[src/rtl/fifo_sched_pkg.sv]
// Shared types and width helpers for the round-robin fifo drain scheduler.
package fifo_sched_pkg;

    typedef enum logic [0:0] {
        IDLE  = 1'b0,
        SERVE = 1'b1
    } state_e;

    // Bits needed to index n items, never less than one bit.
    function automatic int clog2_min1(input int n);
        int w;
        w = 1;
        for (int i = 1; i < 31; i++) begin
            if ((32'sd1 <<< i) < n) begin
                w = i + 1;
            end else begin
                w = w;
            end
        end
        return w;
    endfunction

endpackage

[src/rtl/rr_pick.sv]
// Rotating priority encoder: first requesting port after i_last, wrapping modulo N_PORTS.
module rr_pick
    import fifo_sched_pkg::*;
#(
    parameter int N_PORTS = 4,
    parameter int SRC_W   = clog2_min1(N_PORTS)
) (
    input  logic [N_PORTS-1:0] i_req,
    input  logic [SRC_W-1:0]   i_last,
    output logic [SRC_W-1:0]   o_gnt_idx,
    output logic               o_gnt_any
);

    int w_idx;

    // Walk offsets from farthest to nearest so the nearest requester after i_last wins.
    always_comb begin
        o_gnt_idx = '0;
        o_gnt_any = 1'b0;
        w_idx     = 0;
        for (int off = N_PORTS; off >= 1; off--) begin
            w_idx = int'(i_last) + off;
            if (w_idx >= N_PORTS) begin
                w_idx = w_idx - N_PORTS;
            end else begin
                w_idx = w_idx;
            end
            if (w_idx >= N_PORTS) begin
                w_idx = w_idx - N_PORTS;
            end else begin
                w_idx = w_idx;
            end
            if (i_req[w_idx[SRC_W-1:0]]) begin
                o_gnt_idx = w_idx[SRC_W-1:0];
                o_gnt_any = 1'b1;
            end else begin
                o_gnt_any = o_gnt_any;
            end
        end
    end

endmodule

[src/rtl/fifo_rr_drain_sched.sv]
// Drains N_PORTS fifos into one valid/ready stream, round-robin with bursts of up to BURST_LEN.
module fifo_rr_drain_sched
    import fifo_sched_pkg::*;
#(
    parameter  int N_PORTS    = 4,
    parameter  int DATA_WIDTH = 16,
    parameter  int BURST_LEN  = 4,
    localparam int SRC_W      = clog2_min1(N_PORTS)
) (
    input  logic                          clk,
    input  logic                          reset,
    input  logic                          i_en,
    input  logic [N_PORTS-1:0]            i_fifo_empty,
    output logic [N_PORTS-1:0]            o_fifo_rd_en,
    input  logic [N_PORTS*DATA_WIDTH-1:0] i_fifo_dout,
    output logic [DATA_WIDTH-1:0]         o_out_data,
    output logic [SRC_W-1:0]              o_out_src,
    output logic                          o_out_valid,
    input  logic                          i_out_ready,
    output logic                          o_busy
);

    localparam int CNT_W = clog2_min1(BURST_LEN + 1);

    state_e                r_state;
    logic [SRC_W-1:0]      r_last_grant;
    logic [SRC_W-1:0]      r_cur;
    logic [CNT_W-1:0]      r_burst_cnt;
    logic                  r_out_valid;
    logic [DATA_WIDTH-1:0] r_out_data;
    logic [SRC_W-1:0]      r_out_src;

    logic                  w_can_load;
    logic                  w_cur_empty;
    logic                  w_rd;
    logic                  w_burst_last;
    logic [DATA_WIDTH-1:0] w_dout;
    logic [SRC_W-1:0]      w_gnt_idx;
    logic                  w_gnt_any;

    rr_pick #(
        .N_PORTS (N_PORTS),
        .SRC_W   (SRC_W)
    ) u_rr_pick (
        .i_req     (~i_fifo_empty),
        .i_last    (r_last_grant),
        .o_gnt_idx (w_gnt_idx),
        .o_gnt_any (w_gnt_any)
    );

    assign w_can_load   = !r_out_valid || i_out_ready;
    assign w_burst_last = (r_burst_cnt == CNT_W'(BURST_LEN - 1));
    assign w_rd         = !reset && (r_state == SERVE) && i_en && !w_cur_empty && w_can_load;

    // Select the current port's empty flag and data; an out-of-range index reads as empty.
    always_comb begin
        w_cur_empty = 1'b1;
        w_dout      = '0;
        for (int k = 0; k < N_PORTS; k++) begin
            if (r_cur == SRC_W'(k)) begin
                w_cur_empty = i_fifo_empty[k];
                w_dout      = i_fifo_dout[k*DATA_WIDTH +: DATA_WIDTH];
            end else begin
                w_cur_empty = w_cur_empty;
            end
        end
    end

    // One-hot read strobe towards the granted fifo.
    always_comb begin
        o_fifo_rd_en = '0;
        for (int k = 0; k < N_PORTS; k++) begin
            o_fifo_rd_en[k] = w_rd && (r_cur == SRC_W'(k));
        end
    end

    // Arbitration FSM: one IDLE cycle to pick, then SERVE until empty, disabled or burst done.
    always_ff @(posedge clk) begin
        if (reset) begin
            r_state      <= IDLE;
            r_last_grant <= SRC_W'(N_PORTS - 1);
            r_cur        <= '0;
            r_burst_cnt  <= '0;
        end else begin
            case (r_state)
                IDLE: begin
                    if (i_en && w_gnt_any) begin
                        r_cur       <= w_gnt_idx;
                        r_burst_cnt <= '0;
                        r_state     <= SERVE;
                    end else begin
                        r_state <= IDLE;
                    end
                end
                SERVE: begin
                    if (!i_en || w_cur_empty) begin
                        r_last_grant <= r_cur;
                        r_state      <= IDLE;
                    end else if (w_can_load) begin
                        if (w_burst_last) begin
                            r_burst_cnt  <= '0;
                            r_last_grant <= r_cur;
                            r_state      <= IDLE;
                        end else begin
                            r_burst_cnt <= r_burst_cnt + CNT_W'(1);
                        end
                    end else begin
                        r_state <= SERVE;
                    end
                end
                default: begin
                    r_state <= IDLE;
                end
            endcase
        end
    end

    // Output register: load on a read, otherwise drop valid once the word is taken.
    always_ff @(posedge clk) begin
        if (reset) begin
            r_out_valid <= 1'b0;
            r_out_data  <= '0;
            r_out_src   <= '0;
        end else if (w_rd) begin
            r_out_valid <= 1'b1;
            r_out_data  <= w_dout;
            r_out_src   <= r_cur;
        end else if (r_out_valid && i_out_ready) begin
            r_out_valid <= 1'b0;
        end else begin
            r_out_valid <= r_out_valid;
        end
    end

    assign o_out_valid = r_out_valid;
    assign o_out_data  = r_out_data;
    assign o_out_src   = r_out_src;
    assign o_busy      = (r_state == SERVE);

endmodule

[config.mk]
export PLATFORM = ihp-sg13g2
export DESIGN_NAME = fifo_rr_drain_sched
export DESIGN_NICKNAME = d
export VERILOG_FILES = /design/src/rtl/fifo_sched_pkg.sv /design/src/rtl/rr_pick.sv /design/src/rtl/fifo_rr_drain_sched.sv
export SDC_FILE = /design/constraint.sdc
export NUM_CORES = 1
export LEC_CHECK = 0
export BUFFER_PORTS_ARGS = -buffer_cell sg13g2_buf_1
export CAP_MARGIN = 20
export CORE_MARGIN = 20
export CORE_UTILIZATION = 45
export DETAILED_ROUTE_END_ITERATION = 8
export PLACE_DENSITY = 0.82
export SYNTH_ARGS = -nofsm -noshare
export SYNTH_HDL_FRONTEND = slang
export SYNTH_SLANG_ARGS = --single-unit
[constraint.sdc]
create_clock -name clk -period 1.3 [get_ports clk]
set_input_delay 0.195 -clock clk [delete_from_list [all_inputs] [get_ports clk]]
set_output_delay 0.195 -clock clk [all_outputs]
set_load 0.03 [all_outputs]
==> summary.md, run 1 <==
| Metric | Value |
|---|---|
| Total GRT Usage | 7.48% |
| IO buf count | 95 |
| Post-synth top area share | between 30% and 40% |
| H-Tree Depth | 2 |
| HP Class | reg -> reg |
| DIE AREA | 16,300 sq um |
| # Max-Cap Violations | 0 |
| Final worst-path setup slack | -75.8 ps |
| Outcome | complete, but fails checks |
| N_diodes | 0 |
| Switch Pwr | 0.374 mW |
| CP Capture Type | output port |
| RSZ-0062 raised after global routing | yes |
| Final worst path period need | 1380 ps |
| First DRT Iteration DRCs | 113 |
| Post-synthesis sequential area ratio | about two fifths |
| Initial Utilization | 47.7% |
| Mapped Area | 3440 sq um |
| Num rows | 22 |
| Via count | roughly 1,800 |
| CTS max path bufs | 2 |
| Worst skew pair latency | 200 ps |
| Hold-fix buffers, CTS | 0 |
| Worst slew pin tran | 227 ps |
| Distinct cells, synth | 26 |
| Routability Congestion | about 0.54 |
| Routed WL per cell | 28.0 um |
| Total gr overflow | 0 |
| Clock power frac | 17.2% |
| Final Hold Vio Count | 0 |
| Clk sinks | 27 |
| Int Power | 1.51 mW |
| Global-route wire length before repair | 13,100 um |
| Flop and latch count out of synthesis | 27 |
| Slew headroom | roughly 91% |
| Worst EP arrival | ~1200 ps |
| Combinational power share | between 20 and 25% |
| Critical path class | reg -> out |
| Post-Synthesis Cells | 184 |
| Cell family with most CP delay | simple AND/OR/NAND/NOR gates |
| Initial antenna violation count | 0 |
| Largest net degree at the start of global routing | 9 |
| Well Taps | 0 |
| Share of cells above drive strength 1 | 8.18% |
| Period utilisation layout | 106% |
| CP required | 1110 ps |
| TritonRoute pass-1 iters | 4 |
| Failing checks | setup timing |
| Fin Clk Skew | 5.38 ps |
| Detail Placement HPWL | slightly below 8000 um |
| Core area | 7220 sq um |
| Syn_area_per_cell | 18.7 sq um |
| Post-layout nets | 403 |
| Area leader, netlist | dfrbpq_1 |
| Routed WL | 9250 um |
| Die outline width | between 100 and 150 um |
| CTS tree | built |
| Leakage dissipation | roughly 180 nW |
| Critical Path Max Stage Delay | between 200 and 250 ps |
| Root Driver | buf_4 |
| Maximum clock frequency | 0.727 GHz |
| DRC Markers | 0 |
| Via density | ~5.5 |
| CTS clk-pin slew, worst paths | 50 ps |
| Sequential power share | between 60% and 70% |
| Slew Viols, Final | 0 |
| Sw Share | 19.9% |
| Vias in the first global route | 1,858 |
| CP startpoint kind | flip-flop |
| Pwr/cell area | 409 nW/um^2 |
| Warnings from Yosys | 1 |
| Largest fanout on the critical path | 5 |
| Largest vdd supply drop | 5.45 mV |
| Area grow syn2layout | 33.6% |
| Final setup fails | 4 |
| Top cells by area, synth | dfrbpq_1 (38%), mux4_1 (18%), mux2_1 (10%) |
| Pins over their fanout limit | 0 |
| Total I/O pin count | 96 |
| Cell chain of the critical path | nand2b_1 -> and4_2 -> o21ai_1 -> buf_1 -> nor4_2 -> buf_2 |
| Post-layout util | 63.7% |
| CP max-delay cell | dfrbpq_2 |
| Pre-CTS WS | -19.2 ps |
| Crit path buf inv count | 2 |
| ANT nets after route | 0 |
| Total CTS buffers | 5 |
| Setup TNS | -191 ps |
| Die Y-Extent | 127 um |
## state kept, by name (all words and copies together) (netlist names)
register	count
r_burst_cnt	3
o_out_src	2
r_last_grant	2
o_out_valid	1
o_busy	1
r_cur	2
o_out_data	16
## per-stage QoR
| step | area (sq um) | std cells | hold slack, ps | power, mW |
|---|---|---|---|---|
| finish | 4600 | 330 | 311 | 1.88 |
| global route | 4600 | 330 | 314 | 1.95 |
| CTS | 4530 | 328 | 307 | 1.89 |
| detailed placement | 4380 | 318 | 299 | 1.56 |
| global placement | 4380 | 318 | 285 | 1.55 |
| floorplan | 3630 | 210 | 273 | 1.45 |
## metal layers
| layer | vias to the layer above | routed length (um) | part of all wire, % | global-route usage [%] |
|---|---|---|---|---|
| Metal5 | - | 29 | 0.31 | 0 |
| Metal4 | 3 | 222 | 2.4 | 0 |
| Metal3 | 42 | 3690 | 40 | 10.4 |
| Metal2 | 809 | 5310 | 57 | 20.9 |
| Metal1 | 972 | - | - | - |
## cell usage in the layout, fill, tap and decap left out, types with 3 or more instances in the layout
cell type  synthesis  final
a21oi_1            5      4
a221oi_1           4      4
and2_1            18     18
and4_1             4      4
buf_1              9    115
buf_2              3      9
buf_4              1      8
dfrbpq_1          27     26
inv_1              4      5
mux2_1            19     19
mux4_1            16     16
nand2_1            8      8
nand2b_1           5      5
nand3_1            4      4
nand4_1            5      5
nor2_1             7      5
nor2b_1           19     19
nor3_1             6      6
o21ai_1            6      6
or2_1              3      3
tiehi              1     27
## cell type report
type / instances / area [sq um]
Fill cell: 400 / 2630
Multi-Input combinational cell: 137 / 1970
Sequential cell: 27 / 1320
Timing Repair Buffer: 129 / 1010
Tie cell: 27 / 196
Clock buffer: 5 / 72.6
Inverter: 4 / 21.8
Clock inverter: 1 / 5.44
## what timing repair did
action,in CTS,in global routing
setup buffers,4,2
hold endpoints to repair,0,0
pin swaps,2,2
setup endpoints to repair,4,18
gates resized for setup,12,9
## cells in the mapped netlist
master and count:
a21o_1 2, a21oi_1 5, a221oi_1 4, and2_1 18, and3_1 2, and4_1 4
and4_2 2, buf_1 9, buf_2 3, buf_4 1, buf_8 2, dfrbpq_1 27
inv_1 4, mux2_1 19, mux4_1 16, nand2_1 8, nand2b_1 5, nand3_1 4
nand4_1 5, nor2_1 7, nor2b_1 19, nor3_1 6, nor4_1 2, o21ai_1 6
or2_1 3, tiehi 1
## power groups by stage
stage	Sequential [mW]	Combinational, mW	Clock [mW]
floorplan	1.20	0.248	0
global placement	1.19	0.360	0
detailed placement	1.19	0.373	0
CTS	1.17	0.380	0.339
global route	1.17	0.413	0.364
finish	1.17	0.386	0.324
## kinds of logic (layout without fill, tap and decap cells)
logic type,count (synthesis),after routing,share of synthesized area [%]
AND/OR/NAND/NOR,85,85,23.2
multiplexers,35,35,27.7
flip-flops,27,27,38.4
buffers and inverters,19,139,5.11
AO/OA/AOI/OAI,17,17,5.32
other,1,27,0.211
## worst paths after layout
check,start,to,slack [ps],cells past startpoint
setup / recovery,r_cur[0],o_fifo_rd_en[1],-80,6
hold / removal,r_burst_cnt[2],r_burst_cnt[2],310,1
setup reg to reg,r_cur[0],o_out_data[2],50,7
hold reg to reg,r_burst_cnt[2],r_burst_cnt[2],310,1
Note: power is estimated with default switching activity, not from simulation.
==> run 2: changes to the inputs <==
Settings changed: CORE_ASPECT_RATIO set to 1.1.
==> run 2 against run 1 <==
Compared with the run above:
- the run still ends with setup timing unresolved
- sequential power about the same
- clock-buffer cell count stayed put
- highest routed layer is now Metal4
- worst hold slack worse by 93 ps
- critical path type unchanged
==> summary.md, run 2 (synthesis results as in run 1) <==
| Metric | Value |
|---|---|
| # Max-Cap Violations | 0 (unchanged) |
| Hold path depth | 2 (+1) |
| Slew headroom | 91.7% (+0.73 points) |
| Root Driver | buf_4 |
| Worst EP arrival | 1140 ps (-40 ps) |
| Share of cells above drive strength 1 | 7.21% (-0.97 points) |
| CP required | 1110 ps (about the same) |
| Worst skew pair latency | 200 ps (about the same) |
| Detail Placement HPWL | 7470 um (-3.8%) |
| Total I/O pin count | 96 (unchanged) |
| H-Tree Depth | 2 (unchanged) |
| Via count | 1,799 (-1.5%) |
| Largest vdd supply drop | 3.27 mV (-40%) |
| N_diodes | 0 (unchanged) |
| Combinational power share | 20.3% (-0.2 points) |
| Routability Congestion | 0.596 (+11%) |
| Final worst-path setup slack | -34.5 ps (+41.3 ps) |
| Sequential power share | 62.8% (+0.5 points) |
| Hold Startpoint | reset |
| Reg2reg start | r_cur[0] |
| Worst slew pin tran | 208 ps (-18.4 ps) |
| Placement Cell Area | 4370 sq um (about the same) |
| Fin Clk Skew | 5.63 ps (+0.243 ps) |
| Largest fanout on the critical path | 6 (+1) |
| Worst reg2reg path endpoint | o_out_data[12] |
| Outcome | complete, but fails checks |
| Die Y-Extent | 132 um (+3.3%) |
| Core area | 7220 sq um (about the same) |
| Final Power | 1.87 mW (-0.69%) |
| DRC Markers | 0 (unchanged) |
| Largest register FFs | 16 (unchanged) |
| ANT nets after route | 0 (unchanged) |
| Critical path class | reg -> out |
| Global-route wire length before repair | 12,900 um (-1.6%) |
| IO buf count | 95 (unchanged) |
| CP startpoint kind | flip-flop |
| Post-layout nets | 406 (+0.74%) |
| Vias in the first global route | 1,857 (-0.054%) |
| First DRT Iteration DRCs | 127 (+12%) |
| WL Metal3 | 3790 um (+2.8%) |
| Int Power | 1.51 mW (about the same) |
| Total gr overflow | 0 (unchanged) |
| DIE AREA | 16,300 sq um (about the same) |
| Clock power frac | 16.8% (-0.4 points) |
| Well Taps | 0 (unchanged) |
| Final worst path period need | 1330 ps (-41.3 ps) |
| Total GRT Usage | 7.18% (-0.31 points) |
| Final instance area | 4600 sq um (about the same) |
| Initial Utilization | 47.7% (about the same) |
| Metal4 Wirelength | 176 um (-21%) |
| Slew Viols, Final | 0 (unchanged) |
| Failing checks | setup timing |
| Final setup fails | 2 (-2) |
| Num rows | 23 (+4.5%) |
| Switch Pwr | 0.362 mW (-3.4%) |
| TritonRoute pass-1 iters | 4 (unchanged) |
| Routed WL per cell | 26.3 um (-6.2%) |
| Via density | 5.40 (-2.4%) |
| Largest net degree at the start of global routing | 9 (unchanged) |
| Most frequent cells in the layout | buf_1 (120), tiehi (27), dfrbpq_1 (26) |
| Maximum clock frequency | 0.749 GHz (+3.1%) |
| HP Class | in -> reg |
| Period utilisation layout | 103% (-3.2 points) |
| CTS tree | built |
| RSZ-0062 raised after global routing | yes |
| Hold Crit Endpoint | r_cur[1] |
| CTS clk-pin slew, worst paths | 50 ps (about the same) |
| Total CTS buffers | 5 (unchanged) |
| Setup TNS | -67.1 ps (+124 ps) |
| Final Hold Vio Count | 0 (unchanged) |
| Die outline width | 123 um (-3.2%) |
| R2R setup slack | 70 ps (+20 ps) |
| Area grow syn2layout | 33.6% (about the same) |
| Hold-fix buffers, CTS | 0 (unchanged) |
| Pwr/cell area | 406 nW/um^2 (-0.73%) |
| Wire length on Metal2 | 4780 um (-9.9%) |
| Commonest non-fill, non-tap cell in the layout | buf_1 |
| Initial antenna violation count | 0 (unchanged) |
| Routed WL | 8750 um (-5.4%) |
| R2R cell count | 7 (unchanged) |
| Sw Share | 19.3% (-0.53 points) |
| CTS max path bufs | 2 (unchanged) |
| Leakage dissipation | 183 nW (+0.27%) |
| Clk sinks | 27 (unchanged) |
| CP Capture Type | output port |
| Pins over their fanout limit | 0 (unchanged) |
## run 2: power groups by stage
stage | combinational [mW] | sequential, mW | clock, mW
after global placement | 0.358 | 1.19 | 0
after global routing | 0.411 | 1.18 | 0.353
final | 0.380 | 1.17 | 0.315
after detailed placement | 0.369 | 1.19 | 0
after floorplan | 0.248 | 1.20 | 0
after CTS | 0.377 | 1.17 | 0.325
## run 2: final cells by class
class | count | area, sq um
Timing Repair Buffer | 132 | 1010
Inverter | 4 | 21.8
Fill cell | 398 | 2620
Clock buffer | 5 | 72.6
Tie cell | 27 | 196
Clock inverter | 1 | 5.44
Sequential cell | 27 | 1320
Multi-Input combinational cell | 137 | 1970
## run 2: per-stage QoR
| step | utilization [%] | hold slack, ps | setup WS, ps | cells |
|---|---|---|---|---|
| 2_1_floorplan | - | 273 | -111 | 210 |
| 3_3_place_gp | 60.6 | 284 | 45.9 | 318 |
| 3_5_place_dp | 60.6 | 283 | -2.73 | 318 |
| 4_1_cts | 62.9 | 211 | -25.9 | 330 |
| 5_1_grt | 63.7 | 221 | -117 | 333 |
| 6_report | 63.7 | 218 | -34.5 | 333 |
## run 2: timing repair
item | 4_1_cts | 5_1_grt
resized for setup | 9 | 8
endpoints found under the setup margin | 5 | 14
pin swaps | 4 | 2
setup buffers | 6 | 3
## run 2: routing by layer
layer   up-vias  global-route usage [%]  part of all wire (%)
Metal1      983                       -                     -
Metal2      781                    18.8                    55
Metal3       35                    10.9                    43
Metal4        0                       0                   2.0
Metal5        -                       0                     0
## run 2: worst max-delay path by stage
stage                            endpoint  cells past startpoint  slack [ps]      from
final                     o_fifo_rd_en[0]                      6         -30  r_cur[0]
after global routing      o_fifo_rd_en[0]                      6        -120  r_cur[0]
after CTS                 o_fifo_rd_en[0]                      6         -30  r_cur[0]
after detailed placement   o_out_data[10]                      5          -3  r_cur[0]
after global placement    o_fifo_rd_en[0]                      6          50  r_cur[0]
after floorplan           o_fifo_rd_en[0]                      7        -110  r_cur[0]
## run 2: worst max-delay path, stage by stage (launching register included)
cell and delay (ps):
dfrbpq_2 210, nand2b_1 90, and4_2 180, o21ai_1 90, buf_2 100, nor4_2 120, buf_2 150
==> run 3: changes to the inputs <==
Settings changed: CORE_UTILIZATION 45 to 49, PLACE_DENSITY 0.82 to 0.88.
==> run 3 against run 2 <==
Compared with the run above:
- the flow still finishes with violations (setup timing)
- total power about the same
- critical path depth decreased by 1
- sequential power about the same
- first-iteration DRC count increased by 33%
- sequential share of layout area increased by 0.33 points
- design area decreased by 1.1%
- setup slack got worse by 4.1 ps
- register-to-register slack got worse by 40 ps
- sequential cell count unchanged
- via count increased by 1.9%
- clock skew decreased by 0.69 ps
- highest routed layer unchanged
==> summary.md, run 3 (synthesis results as in run 1) <==
| Metric | Value |
|---|---|
| Post-layout util | 68.6% (+4.9 points) |
| Slew Viols, Final | 0 (unchanged) |
| Final worst-path setup slack | -38.6 ps (-4.10 ps) |
| Combinational power share | 20.3% (about the same) |
| Fin Clk Skew | 4.94 ps (-0.689 ps) |
| Share of cells above drive strength 1 | 5.44% (-1.8 points) |
| RSZ-0062 raised after global routing | yes |
| Routability Congestion | 0.593 (-0.50%) |
| Worst reg2reg path endpoint | o_out_data[10] |
| Vias in the first global route | 1,916 (+3.2%) |
| Total GRT Usage | 7.87% (+0.70 points) |
| DRC Markers | 0 (unchanged) |
| Final Power | 1.87 mW (about the same) |
| TritonRoute pass-1 iters | 4 (unchanged) |
| Die outline width | 120 um (-2.8%) |
| Total CTS buffers | 5 (unchanged) |
| Critical Path Max Stage Delay | 220 ps (about the same) |
| Area grow syn2layout | 32.1% |
| Final Hold Vio Count | 0 (unchanged) |
| Well Taps | 0 (unchanged) |
| Clock power frac | 16.9% (about the same) |
| Num rows | 22 (-4.3%) |
| Global-route wire length before repair | 13,100 um (+1.5%) |
| First DRT Iteration DRCs | 169 (+33%) |
| CP startpoint | r_cur[0] |
| R2R setup slack | 30 ps (-40 ps) |
| Fill count | 344 (-14%) |
| CTS tree | built |
| CP required | 1110 ps (about the same) |
| CP max-delay cell | and4_2 |
| Crit path buf inv count | 1 (-1) |
| CTS max path bufs | 2 (unchanged) |
| Leakage dissipation | 151 nW (-17%) |
| Routed WL per cell | 26.3 um (about the same) |
| Largest register FFs | 16 (unchanged) |
| Commonest non-fill, non-tap cell in the layout | buf_1 |
| Cell family with most CP delay | simple AND/OR/NAND/NOR gates |
| Clk sinks | 27 (unchanged) |
| Core area | 6630 sq um (-8.2%) |
| CP Capture Type | output port |
| Failing checks | setup timing |
| Via count | 1,834 (+1.9%) |
| IO buf count | 95 (unchanged) |
| HP Class | reg -> reg |
| DIE AREA | 15,300 sq um (-5.6%) |
| Post-layout nets | 404 (-0.49%) |
| Most frequent cells in the layout | buf_1 (121), tiehi (27), dfrbpq_1 (26) |
| Total gr overflow | 0 (unchanged) |
| Final setup fails | 4 (+2) |
| Int Power | 1.51 mW (about the same) |
| Root Driver | buf_4 |
| Initial Utilization | 52.0% (+4.3 points) |
| Critical path class | reg -> out |
| Final worst path period need | 1340 ps (+4.10 ps) |
| Cell chain of the critical path | nand2b_1 -> and4_2 -> o21ai_1 -> nor4_1 -> buf_2 |
| Worst EP arrival | 1140 ps (about the same) |
| Routed WL | 8710 um (-0.54%) |
| Period utilisation layout | 103% (+0.32 points) |
| Largest net degree at the start of global routing | 9 (unchanged) |
| Slew headroom | 91.0% (-0.70 points) |
| Initial antenna violation count | 0 (unchanged) |
| Worst slew pin tran | 226 ps (+17.5 ps) |
| Die Y-Extent | 128 um (-2.9%) |
| Crit path capture | o_fifo_rd_en[1] |
| Detail Placement HPWL | 7650 um (+2.5%) |
| Pwr/cell area | 411 nW/um^2 (+1.2%) |
| N_diodes | 0 (unchanged) |
| Reg2reg start | r_cur[0] |
| CP startpoint kind | flip-flop |
| Largest vdd supply drop | 3.80 mV (+16%) |
| ANT nets after route | 0 (unchanged) |
| Maximum clock frequency | 0.747 GHz (-0.31%) |
| Via density | 5.54 (+2.6%) |
| Pins over their fanout limit | 0 (unchanged) |
| H-Tree Depth | 2 (unchanged) |
| Outcome | complete, but fails checks |
| # Max-Cap Violations | 0 (unchanged) |
| CTS clk-pin slew, worst paths | 50 ps (about the same) |
| Largest fanout on the critical path | 5 (-1) |
| Worst skew pair latency | 200 ps (about the same) |
| Sw Share | 19.4% (+0.022 points) |
| Sequential power share | 62.8% (about the same) |
| Switch Pwr | 0.362 mW (+0.20%) |
| R2R cell count | 7 (unchanged) |
| Levels on crit path | 5 (-1) |
| Total I/O pin count | 96 (unchanged) |
[run 3: cell count changes in the layout (fill, tap and decap cells not counted), sizes merged]
cell,before,now
buf,137,135
[run 3: power groups by stage]
stage | logic [mW] | registers (mW) | clock network [mW]
detailed placement | 0.370 | 1.19 | 0
global route | 0.409 | 1.18 | 0.349
finish | 0.380 | 1.17 | 0.316
CTS | 0.375 | 1.17 | 0.321
floorplan | 0.248 | 1.20 | 0
global placement | 0.358 | 1.19 | 0
[run 3: how the worst min path moves through the flow]
stage | start | to | slack, ps | cells past startpoint
after floorplan | r_burst_cnt[2] | r_burst_cnt[2] | 270 | 1
after global placement | o_out_src[1] | o_out_src[1] | 280 | 2
after detailed placement | r_burst_cnt[2] | r_burst_cnt[2] | 300 | 1
after CTS | i_en | r_cur[1] | 310 | 4
after global routing | r_burst_cnt[2] | r_burst_cnt[2] | 330 | 1
final | o_out_src[1] | o_out_src[1] | 310 | 2
[run 3: worst register-to-register path, delay by kind of cell, from the launching register on]
family,cells,stage delay [ps]
buffers and inverters,3,340
and+or+nand+nor,2,240
DFF,1,210
AOI/OAI and AO/OA,1,210
muxes,1,160
[run 3: area by class of cell]
class,count,area [sq um],area share [%]
multi-input cells,137,1950,42.8
flip-flops and latches,27,1320,29.1
repair buffers,130,980,21.5
tie cells,27,196,4.31
clock buffers,5,72.6,1.60
inverters,4,21.8,0.479
clock inverters,1,5.44,0.120
[run 3: timing repair]
item / CTS / global route
hold buffers: 0 / 0
setup endpoints to repair: 4 / 14
cloned: 0 / 0
gates resized for setup: 6 / 4
pin swaps: 4 / 1
setup buffers: 5 / 1
[run 3: metal layers]
metal,track usage [%],vias to the layer above,wire (um)
Metal4,0.0317,0,252
Metal2,22.7,798,5140
Metal1,-,978,-
Metal3,10.4,58,3310
Metal5,0,-,0
[run 3: metrics by stage]
stage / instance area, sq um / instances / hold slack (ps) / setup TNS [ps] / worst slack (ps)
6_report: 4550 / 331 / 310 / -118 / -38.6
5_1_grt: 4550 / 331 / 335 / -633 / -121
4_1_cts: 4530 / 331 / 306 / -104 / -31.2
3_5_place_dp: 4390 / 320 / 300 / 0 / 0.0194
3_3_place_gp: 4390 / 320 / 284 / 0 / 84.6
2_1_floorplan: 3630 / 210 / 273 / -223 / -111
